<file path="src/rtl/rr_arbiter_if.sv">
// Request/grant bundle between the requesters and the round-robin arbiter.
// master = requester side, slave = arbiter side.
interface rr_arbiter_if #(
  parameter int N   = 4,
  parameter int IDW = 2
);
  logic [N-1:0]   req;
  logic           done;
  logic [N-1:0]   gnt;
  logic [IDW-1:0] gnt_id;
  logic           busy;
  logic           any_req;
  logic           timeout;

  modport master (
    output req, done,
    input  gnt, gnt_id, busy, any_req, timeout
  );

  modport slave (
    input  req, done,
    output gnt, gnt_id, busy, any_req, timeout
  );
endinterface

</file>
<file path="src/rtl/rr_arbiter.sv">
// Round-robin arbiter with held one-hot grants and rotating priority.
// Define ARB_TIMEOUT_EN to force release after TIMEOUT grant cycles.
module rr_arbiter #(
  parameter int N       = 4,
  parameter int IDW     = 2,
  parameter int TIMEOUT = 16
) (
  input  logic        clk,
  input  logic        rst_n,
  rr_arbiter_if.slave bus
);

  typedef enum logic {IDLE, GRANT} state_t;

  state_t         state;
  logic [N-1:0]   gnt_q;
  logic [IDW-1:0] id_q;
  logic [IDW-1:0] ptr;
  logic           busy_q;

  logic [IDW-1:0] nxt_ptr;
  logic [IDW-1:0] arb_ptr;
  logic [IDW-1:0] win;
  logic [IDW-1:0] jj;
  logic [N-1:0]   arb_req;
  logic           found;
  logic           owner_rel;
  logic           forced;
  logic           rel;

  if (IDW != $clog2(N) || TIMEOUT < 2) begin : g_bad_cfg
    $error("rr_arbiter: bad parameters");
  end

  assign nxt_ptr   = (id_q == IDW'(N - 1)) ? '0 : id_q + 1'b1;
  assign owner_rel = bus.done | ~bus.req[id_q];
  assign rel       = (state == GRANT) & (owner_rel | forced);

  // On release the old owner is masked so it cannot win back-to-back.
  always_comb begin
    arb_req = bus.req;
    arb_ptr = ptr;
    if (state == GRANT) begin
      arb_req[id_q] = 1'b0;
      arb_ptr       = nxt_ptr;
    end
    found = 1'b0;
    win   = '0;
    jj    = '0;
    for (int k = 0; k < N; k++) begin
      jj = IDW'((int'(arb_ptr) + k) % N);
      if (!found && arb_req[jj]) begin
        found = 1'b1;
        win   = jj;
      end
    end
  end

  always_ff @(posedge clk or negedge rst_n) begin
    if (!rst_n) begin
      state  <= IDLE;
      gnt_q  <= '0;
      id_q   <= '0;
      busy_q <= 1'b0;
      ptr    <= '0;
    end else begin
      if (rel)
        ptr <= nxt_ptr;
      if (state == IDLE || rel) begin
        unique case (1'b1)
          found: begin
            state  <= GRANT;
            gnt_q  <= N'(1) << win;
            id_q   <= win;
            busy_q <= 1'b1;
          end
          default: begin
            state  <= IDLE;
            gnt_q  <= '0;
            id_q   <= '0;
            busy_q <= 1'b0;
          end
        endcase
      end
    end
  end

`ifdef ARB_TIMEOUT_EN
  localparam int CW = $clog2(TIMEOUT);

  logic [CW-1:0] hold;
  logic          to_q;

  // A real release on the expiry cycle wins, so no pulse then.
  assign forced = (hold == CW'(TIMEOUT - 1)) & ~owner_rel;

  always_ff @(posedge clk or negedge rst_n) begin
    if (!rst_n) begin
      hold <= '0;
      to_q <= 1'b0;
    end else begin
      to_q <= (state == GRANT) & forced;
      if (state != GRANT || rel)
        hold <= '0;
      else
        hold <= hold + 1'b1;
    end
  end

  assign bus.timeout = to_q;
`else
  assign forced      = 1'b0;
  assign bus.timeout = 1'b0;
`endif

  assign bus.gnt     = gnt_q;
  assign bus.gnt_id  = id_q;
  assign bus.busy    = busy_q;
  assign bus.any_req = |bus.req;

endmodule

</file>
<file path="src/flat_wrapper.sv">
// flat-port wrapper written by rule: the top's interface ports become plain ports
module rr_arbiter_flat 
#(
  parameter int N       = 4,
  parameter int IDW     = 2,
  parameter int TIMEOUT = 16
)
  (clk, rst_n, bus_req, bus_done, bus_gnt, bus_gnt_id, bus_busy, bus_any_req, bus_timeout);
  rr_arbiter_if #(.N(N), .IDW(IDW)) bus_i ();
  input  logic clk;
  input  logic rst_n;
  input wire logic [$bits(bus_i.req)-1:0] bus_req;
  input wire logic [$bits(bus_i.done)-1:0] bus_done;
  output wire logic [$bits(bus_i.gnt)-1:0] bus_gnt;
  output wire logic [$bits(bus_i.gnt_id)-1:0] bus_gnt_id;
  output wire logic [$bits(bus_i.busy)-1:0] bus_busy;
  output wire logic [$bits(bus_i.any_req)-1:0] bus_any_req;
  output wire logic [$bits(bus_i.timeout)-1:0] bus_timeout;
  assign bus_i.req = bus_req;
  assign bus_i.done = bus_done;
  assign bus_gnt = bus_i.gnt;
  assign bus_gnt_id = bus_i.gnt_id;
  assign bus_busy = bus_i.busy;
  assign bus_any_req = bus_i.any_req;
  assign bus_timeout = bus_i.timeout;
  rr_arbiter #(.N(N), .IDW(IDW), .TIMEOUT(TIMEOUT)) u_core (.clk(clk), .rst_n(rst_n), .bus(bus_i));
endmodule
</file>
<file path="config.mk">
export PLATFORM = ihp-sg13g2
export DESIGN_NAME = rr_arbiter_flat
export DESIGN_NICKNAME = d
export VERILOG_FILES = /design/src/rtl/rr_arbiter_if.sv /design/src/rtl/rr_arbiter.sv /design/src/flat_wrapper.sv
export SDC_FILE = /design/constraint.sdc
export NUM_CORES = 1
export LEC_CHECK = 0
export ABC_AREA = 0
export BUFFER_PORTS_ARGS = -buffer_cell sg13g2_buf_2
export CAP_MARGIN = 20
export CORE_AREA = 35 35 98 101
export DETAILED_ROUTE_END_ITERATION = 7
export DIE_AREA = 0 0 133 136
export PLACE_DENSITY_LB_ADDON = 0.2
export RECOVER_POWER = 50
export SKIP_CTS_REPAIR_TIMING = 1
export SLEW_MARGIN = 25
export SYNTH_ARGS = -nofsm -noshare
export SYNTH_HDL_FRONTEND = slang
export SYNTH_SLANG_ARGS = --single-unit
</file>
<file path="constraint.sdc">
create_clock -name clk -period 1.7 [get_ports clk]
set_input_delay 0.17 -clock clk [delete_from_list [all_inputs] [get_ports clk]]
set_output_delay 0.17 -clock clk [all_outputs]
set_load 0.05 [all_outputs]
</file>
==> results.py, run 1 <==
metrics = {
    "run_status": {
        "status": "complete, no violations",
    },
    "sta": {
        "period_share_pct": 77.0,
        "rsz0062_at_grt": "no",
        "setup-violations-final": 0,
        "clock_skew_ns": 0.00158,
        "hold_viol": 0,
        "worstMarginPinSlew_ns": 0.251,
        "clock.fmax_ghz": 0.764,
        "slew_headroom_pct": 90.0,
        "period_needed_ns": 1.31,
        "fanout_violations": 0,
        "setup-tns-final_ns": 0,
        "drv_slew": 0,
        "whs_ns": 0.242,
    },
    "clock_network": {
        "clock_path_buffers": 2,
        "cts_tree": "built",
        "worstSkewPairLatency_ns": 0.15,
        "h-tree-depth": 1,
        "cts_sinks": 9,
        "cts_made_buffers": 3,
        "clockRootBuffer": "buf_2",
        "cts.clk_slew.worst_paths_ns": 0.05,
    },
    "route": {
        "drtIter0Drc": 38,
        "drtPass1Iterations": 4,
        "vias": 730,
        "totalWireLength_um": 2880,
        "ant_nets": 0,
        "vias_per_cell": 6.13,
        "drc": 0,
        "routedWlPerCell_um": 24.2,
    },
    "global_route": {
        "top_usage_layer": "Metal2",
        "grt_usage_pct": 2.19,
        "use_metal4_pct": 0,
        "antenna_found_initial": 0,
        "grt_pass1_wl_um": 4510,
        "overflow": 0,
        "grt_start_max_net_pins": 9,
        "first_global_vias": 747,
        "grt_util_metal3_pct": 3.48,
        "grtUsagemetal2_pct": 5.53,
    },
    "pwr": {
        "power_density_nw_per_um2": 810,
        "ir_drop_v": 0.00501,
        "p_leak_nw": 144,
    },
    "yosys": {
        "syn_nets": 106,
        "syn_inst": 99,
        "yosysMostFrequentCell": "nand2b_1",
        "syn_area_per_cell_um2": 14.4,
        "synth_area_um2": 1420,
        "synth_area_leaders": "dfrbpq_1 (31%), nand2b_1 (7.7%), o21ai_1 (6.4%), buf_8 (5.0%), and2_1 (4.5%)",
        "synth_ff_type": "dfrbpq_1",
        "synth_comb_area_leader": "simple AND/OR/NAND/NOR gates",
        "synth_top_area_cell": "dfrbpq_1",
        "synth.distinct_cells": 28,
        "yosysWarnings": 1,
        "synth_compound_area_share_pct": 16.7,
        "synthXorXnorAreaFrac_pct": 1.02,
        "ys_seq_area_share_pct": 31.0,
        "synth.top_cells.by_count": "nand2b_1 (12), o21ai_1 (10), dfrbpq_1 (9), and2_1 (7), nand3_1 (7)",
        "synth-seq-cells": 9,
        "synth-simple-area-share_pct": 29.2,
        "muxShareOfSynthArea_pct": 10.7,
        "synth.top_cell.area_share_pct": 31.0,
    },
    "setup_path": {
        "crit_arrival_ns": 1.35,
        "critPathRequiredTime_ns": 1.74,
        "crit_family": "simple AND/OR/NAND/NOR gates",
        "start_kind": "flip-flop",
        "path_buf_inv": 1,
        "slowest_delay_ns": 0.26,
        "crit_fanout": 8,
        "path_cells": "buf_2 -> and2_1 -> a22oi_1 -> a221oi_1 -> or3_1 -> and2_1 -> a21o_1",
        "rrSetupSlack_ns": 0.39,
        "cpMostUsedCell": "and2_1",
        "setup.worst_path.class": "reg -> reg",
        "end_kind": "flip-flop",
        "cp_slowest_cell": "dfrbpq_1",
    },
    "die": {
        "dieArea_um2": 18100,
        "die-height_um": 136,
        "initial_core_util_pct": 37.4,
        "die_w_um": 133,
        "taps": 0,
        "pin_count": 16,
        "core_area_um2": 3800,
        "rows": 16,
    },
    "cells_and_area": {
        "drive_above_1_share_pct": 16.0,
        "diodes": 0,
        "seq_area_um2": 441,
        "syn_to_final_growth_pct": 7.02,
        "num-fill-cells": 267,
        "layout.nets": 127,
        "multiInputGateArea_um2": 820,
    },
    "place": {
        "finalWeightedCongestion": 0.472,
        "io_buffer_count": 14,
        "hpwl_um": 2350,
    },
    "job": {
        "drv_cap": 0,
    },
    "worst_hold_path": {
        "hold_path_class": "in -> async",
    },
}
==> cell families (layout without fill, tap and decap cells) <==
logic type / Yosys count / count (layout)
AOI/OAI and AO/OA: 23 / 23
DFF: 9 / 9
and+or+nand+nor: 45 / 45
muxes: 7 / 7
other: 1 / 1
buffers and inverters: 13 / 33
xor gates and xnor gates: 1 / 1
==> worst register-to-register path, stage by stage (launching register included) <==
cell and delay [ns]:
dfrbpq_1 0.26, buf_2 0.15, and2_1 0.14, a22oi_1 0.09, a221oi_1 0.15, or3_1 0.18, and2_1 0.11, a21o_1 0.10
==> stage by stage <==
step	cell area, um2	power (mW)	utilization (%)	std cells	setup slack [ns]
after floorplan	1420	1.06	-	99	0.447
after global placement	1500	1.18	39.4	115	0.386
after detailed placement	1500	1.17	39.4	115	0.393
after CTS	1530	1.25	40.2	119	0.372
after global routing	1520	1.32	40.0	119	0.264
final	1520	1.23	40.0	119	0.392
==> sequential cells by signal, indices dropped and copies added, names as in the netlist <==
signal and cells:
u_core.bus.busy 1, u_core.bus.gnt 4, u_core.ptr 2, u_core.bus.gnt_id 2
==> cell type report <==
class / count / share of cell area (%)
inverters: 5 / 1.79
repair buffers: 24 / 12.6
flip-flops and latches: 9 / 29.0
clock inverters: 1 / 0.358
tie cells: 1 / 0.477
clock buffers: 3 / 1.79
multi-input cells: 76 / 53.9
==> path summary, 6_finish.rpt <==
kind	startpoint	end	depth (start not counted)
worst min-delay path	rst_n	u_core.bus.gnt_id[1]	1
max in group asynchronous	rst_n	u_core.bus.gnt[3]	2
worst max-delay path	u_core.bus.busy	u_core.bus.gnt[1]	7
worst max register to register	u_core.bus.busy	u_core.bus.gnt[1]	7
min in group clk	bus_done	u_core.bus.busy	4
worst min register to register	u_core.bus.gnt[2]	u_core.bus.gnt[2]	2
==> layout by cell type, fill, tap and decap left out <==
master    netlist  final
nor2b_1         3      3
nor2_1          2      2
buf_2           2     13
mux4_1          1      1
xor2_1          1      1
inv_1           5      6
a221oi_1        2      2
or2_2           1      1
tielo           1      1
nor3_1          1      1
and2_1          7      7
a21o_1          3      3
or4_1           1      1
nand2_2         1      1
buf_1           1     14
or3_1           3      3
a21oi_1         4      4
nand2b_1       12     12
o21ai_1        10     10
nand2_1         6      6
mux2_1          3      3
dfrbpq_1        9      9
mux2_2          3      3
nand3_1         7      7
nor2_2          1      1
a22oi_1         4      4
==> report_power, final <==
group	internal, mW	switching (mW)	total, mW
clock network	0.0367	0.0434	0.0803
logic	0.302	0.369	0.670
registers	0.414	0.0671	0.481
total	0.752	0.479	1.23
==> per-layer routing <==
metal	share of wire, %	wire length (um)
Metal5	0	0
Metal3	43	1230
Metal2	57	1640
Metal4	0.49	14
(Power assumes the default switching activity.)
==> inputs of run 2 (changes only) <==
==> constraint.sdc (replaced) <==
create_clock -name clk -period 1.15 [get_ports clk]
set_input_delay 0.115 -clock clk [delete_from_list [all_inputs] [get_ports clk]]
set_output_delay 0.115 -clock clk [all_outputs]
set_load 0.05 [all_outputs]
==> run 2 against run 1 <==
Compared with the run above:
- hold slack worse by 0.073 ns
- cell area is 11% higher
- non-clock buffer count is 11 higher
- power is 67% higher
- via count is 6.6% higher
- the flow now finishes with violations (negative setup slack)
- fmax is 11% higher
- register-to-register slack worse by 0.42 ns
- global-route usage hardly changed
==> results.py, run 2 (same netlist as run 1, synthesis figures left out) <==
metrics = {
    "die": {
        "die-height_um": 136,
        "core_area_um2": 3800,
        "taps": 0,
        "dieArea_um2": 18100,
        "die_w_um": 133,
        "rows": 16,
        "initial_core_util_pct": 37.4,
        "pin_count": 16,
    },
    "clock_network": {
        "clock_path_buffers": 2,
        "cts.clk_slew.worst_paths_ns": 0.06,
        "h-tree-depth": 1,
        "cts_tree": "built",
        "cts_sinks": 9,
        "worstSkewPairLatency_ns": 0.16,
        "clockRootBuffer": "buf_2",
        "cts_made_buffers": 3,
    },
    "global_route": {
        "grt_usage_pct": 2.23,
        "grt_pass1_wl_um": 4620,
        "antenna_found_initial": 0,
        "grt_start_max_net_pins": 9,
        "overflow": 0,
        "first_global_vias": 779,
    },
    "sta": {
        "slew_headroom_pct": 91.2,
        "clock.fmax_ghz": 0.849,
        "rsz0062_at_grt": "yes",
        "fanout_violations": 0,
        "setup-tns-final_ns": -0.0681,
        "finalWorstSetupSlack_ns": -0.0279,
        "hold_viol": 0,
        "period_needed_ns": 1.18,
        "clock_skew_ns": 0.000364,
        "whs_ns": 0.169,
        "setup-violations-final": 4,
        "worstMarginPinSlew_ns": 0.221,
        "period_share_pct": 102,
        "drv_slew": 0,
    },
    "place": {
        "dpl_cell_area_um2": 1550,
        "finalWeightedCongestion": 0.467,
        "dp_cells": 121,
        "dp_slack_ns": 0.0144,
        "hpwl_um": 2470,
        "io_buffer_count": 14,
    },
    "setup_path": {
        "crit_arrival_ns": 1.23,
        "critPathRequiredTime_ns": 1.20,
        "end_kind": "flip-flop",
        "crit_fanout": 5,
        "start_kind": "flip-flop",
        "setup.worst_path.class": "reg -> reg",
    },
    "route": {
        "drc": 0,
        "routedWlPerCell_um": 24.1,
        "vias": 778,
        "drtPass1Iterations": 4,
        "drtIter0Drc": 44,
        "ant_nets": 0,
        "totalWireLength_um": 3140,
        "vias_per_cell": 5.98,
    },
    "cells_and_area": {
        "diodes": 0,
        "post-route-util_pct": 44.2,
        "mostFrequentLayoutCell": "buf_2",
        "layout.nets": 138,
        "largest_reg_flops": 4,
        "num-fill-cells": 236,
        "syn_to_final_growth_pct": 18.3,
        "final_cells": 130,
        "final_cell_area_um2": 1680,
        "drive_above_1_share_pct": 29.2,
        "mostFrequentLayoutCells": "buf_2 (22), buf_1 (13), nand2b_1 (12)",
    },
    "pwr": {
        "p_leak_nw": 142,
        "power_density_nw_per_um2": 1220,
        "ir_drop_v": 0.00621,
        "fin_total_pwr_mw": 2.06,
    },
    "worst_hold_path": {
        "hold_path_class": "in -> async",
    },
    "run_status": {
        "status": "complete, but fails checks",
        "violations": "negative setup slack",
    },
    "job": {
        "drv_cap": 0,
    },
}
==> run 2: cell types whose count changed in the layout (fill, tap and decap cells not counted), sizes merged <==
cell / previous run / this run
buf: 27 / 38
==> run 2: path summary, 6_finish.rpt <==
check	from	end	slack, ns	cells after the start
worst max-delay path	u_core.ptr[0]	u_core.bus.gnt_id[0]	-0.03	7
worst min-delay path	rst_n	u_core.ptr[0]	0.17	1
worst max register to register	u_core.ptr[0]	u_core.bus.gnt_id[0]	-0.03	7
worst min register to register	u_core.bus.gnt[2]	u_core.bus.gnt[2]	0.29	2
max in group asynchronous	rst_n	u_core.bus.gnt_id[0]	0.71	2
min in group clk	bus_done	u_core.bus.busy	0.23	4
==> run 2: worst max-delay path: stages, from the launching register on <==
cell	delay (ns)
dfrbpq_2	0.21
mux2_2	0.19
a22oi_1	0.12
nand2b_1	0.08
a22oi_1	0.09
o21ai_1	0.12
buf_2	0.12
mux2_1	0.13
==> run 2: metal layers <==
layer / wire (um) / GRT usage, % / vias up
Metal1: - / - / 408
Metal2: 1830 / 5.73 / 354
Metal3: 1240 / 3.46 / 16
Metal4: 69 / 0 / 0
Metal5: 0 / 0 / -
==> run 2: layout make-up <==
| type | count | area [um2] | share of cell area, % |
|---|---|---|---|
| clock buffers | 3 | 27.2 | 1.62 |
| clock inverters | 1 | 5.44 | 0.324 |
| inverters | 5 | 27.2 | 1.62 |
| multi-input cells | 76 | 827 | 49.2 |
| flip-flops and latches | 9 | 448 | 26.7 |
| tie cells | 1 | 7.26 | 0.432 |
| repair buffers | 35 | 337 | 20.1 |
==> run 2: power breakdown <==
group | switching, mW | total, mW | internal, mW
Clock | 0.0765 | 0.131 | 0.0547
Combinational | 0.617 | 1.22 | 0.601
Sequential | 0.0840 | 0.707 | 0.623
==> inputs of run 3 (changes only) <==
--- a/config.mk
+++ b/config.mk
@@ -8,9 +8,9 @@
 export ABC_AREA = 0
 export BUFFER_PORTS_ARGS = -buffer_cell sg13g2_buf_2
 export CAP_MARGIN = 20
-export CORE_AREA = 35 35 98 101
+export CORE_AREA = 20 20 83 86
 export DETAILED_ROUTE_END_ITERATION = 7
-export DIE_AREA = 0 0 133 136
+export DIE_AREA = 0 0 103 106
 export PLACE_DENSITY_LB_ADDON = 0.2
 export RECOVER_POWER = 50
 export SKIP_CTS_REPAIR_TIMING = 1
==> run 3 against run 2 <==
Compared with the run above:
- the run still ends with negative setup slack unresolved
- non-clock buffer count increased by 8
- via count increased by 0.51%
- fmax increased by 1.4%
- critical path depth decreased by 1
- clock skew about the same
- register-to-register slack improved by 0.02 ns
- sequential power increased by 0.6%
- sequential cell count unchanged
- combinational power about the same
- die area decreased by 40%
- cell area increased by 3.0%
- clock-buffer cell count unchanged
- critical endpoint is now u_core.bus.gnt[2]
- largest power group unchanged
==> results.py, run 3 (same netlist as run 1, synthesis figures left out) <==
metrics = {
    "run_status": {
        "status": "complete, but fails checks",
        "violations": "negative setup slack",
    },
    "pwr": {
        "clockPowerShare_pct": 5.8,
        "power_frac_comb_pct": 60.0,
        "internal_power_mw": 1.30,
        "p_seq_share_pct": 34.2,
        "switchingPower_uw": 780,
        "p_leak_nw": 133,
        "switching_share_pct": 37.5,
        "power_density_nw_per_um2": 1200,
        "ir_drop_v": 0.0110,
    },
    "sta": {
        "period_share_pct": 101,
        "setup-violations-final": 1,
        "clock.fmax_ghz": 0.861,
        "period_needed_ns": 1.16,
        "finalWorstSetupSlack_ns": -0.0117,
        "whs_ns": 0.199,
        "rsz0062_at_grt": "yes",
        "clock_skew_ns": 0.000209,
        "drv_slew": 0,
        "slew_headroom_pct": 93.5,
        "hold_viol": 0,
        "fanout_violations": 0,
        "setup-tns-final_ns": -0.0117,
        "worstMarginPinSlew_ns": 0.163,
    },
    "place": {
        "finalWeightedCongestion": 0.490,
        "hpwl_um": 2430,
        "io_buffer_count": 14,
        "dp_slack_ns": -0.00414,
    },
    "clock_network": {
        "clockRootBuffer": "buf_2",
        "cts_made_buffers": 3,
        "cts.clk_slew.worst_paths_ns": 0.05,
        "clock_path_buffers": 2,
        "worstSkewPairLatency_ns": 0.16,
        "h-tree-depth": 1,
        "cts_sinks": 9,
        "cts_tree": "built",
    },
    "route": {
        "vias": 782,
        "ant_nets": 0,
        "totalWireLength_um": 3040,
        "drtIter0Drc": 48,
        "vias_per_cell": 5.67,
        "drc": 0,
        "drtPass1Iterations": 4,
        "routedWlPerCell_um": 22.0,
    },
    "global_route": {
        "antenna_found_initial": 0,
        "first_global_vias": 781,
        "grt_start_max_net_pins": 9,
        "grt_usage_pct": 4.01,
        "overflow": 0,
        "grt_pass1_wl_um": 4850,
    },
    "die": {
        "die_w_um": 103,
        "die-height_um": 106,
        "taps": 0,
        "rows": 16,
        "dieArea_um2": 10900,
        "initial_core_util_pct": 37.6,
        "pin_count": 16,
        "core_area_um2": 3770,
    },
    "setup_path": {
        "crit_fanout": 4,
        "setup.worst_path.class": "reg -> reg",
        "start_kind": "flip-flop",
        "critPathRequiredTime_ns": 1.18,
        "end_kind": "flip-flop",
        "crit_arrival_ns": 1.19,
    },
    "cells_and_area": {
        "diodes": 0,
        "num-fill-cells": 258,
        "drive_above_1_share_pct": 24.6,
        "largest_reg_flops": 4,
        "layout.nets": 146,
        "mostFrequentLayoutCells": "buf_1 (25), buf_2 (18), nand2b_1 (12)",
        "mostFrequentLayoutCell": "buf_1",
        "syn_to_final_growth_pct": 21.8,
    },
    "worst_hold_path": {
        "hold_path_class": "in -> async",
    },
    "job": {
        "drv_cap": 0,
    },
}
-- run 3: stage by stage --
stage	utilization [%]	power, mW	cells	instance area (um2)
after detailed placement	42.5	1.86	124	1600
final	45.9	2.08	138	1730
after global placement	42.5	1.87	124	1600
after CTS	43.3	1.99	128	1630
after floorplan	-	1.57	99	1430
after global routing	45.9	2.23	138	1730
-- run 3: cell type report --
type	instances	area, um2	share of cell area (%)
multi-input cells	76	827	47.8
flip-flops and latches	9	448	25.9
repair buffers	43	388	22.4
clock buffers	3	27.2	1.57
inverters	5	27.2	1.57
tie cells	1	7.26	0.419
clock inverters	1	5.44	0.314
-- run 3: power by group through the flow --
stage          sequential, mW  combinational [mW]  clock [mW]
3_3_place_gp            0.726                1.14           0
5_1_grt                 0.724                1.36       0.143
2_1_floorplan           0.831               0.744           0
3_5_place_dp            0.720                1.14           0
6_report                0.711                1.25       0.121
4_1_cts                 0.714                1.15       0.126
-- run 3: per-layer routing --
layer | share of wire, % | wire [um] | track usage, %
Metal2 | 57 | 1720 | 10.5
Metal3 | 42 | 1270 | 6.19
Metal4 | 1.5 | 47 | 0
Metal5 | 0 | 0 | 0
-- run 3: path summary, 6_finish.rpt --
kind / startpoint / to / slack (ns) / depth (start not counted)
min reg2reg: u_core.bus.gnt[2] / u_core.bus.gnt[2] / 0.29 / 2
min in group clk: bus_done / u_core.bus.busy / 0.23 / 4
max: u_core.ptr[0] / u_core.bus.gnt[2] / -0.01 / 6
max reg2reg: u_core.ptr[0] / u_core.bus.gnt[2] / -0.01 / 6
max in group asynchronous: rst_n / u_core.bus.gnt[2] / 0.72 / 2
min: rst_n / u_core.bus.gnt_id[1] / 0.20 / 1
-- run 3: critical path: stages (launching register included) --
cell      delay, ns
dfrbpq_2       0.21
mux2_2         0.19
a22oi_1        0.12
a221oi_1       0.11
or3_1          0.20
nand2b_1       0.12
o21ai_1        0.09
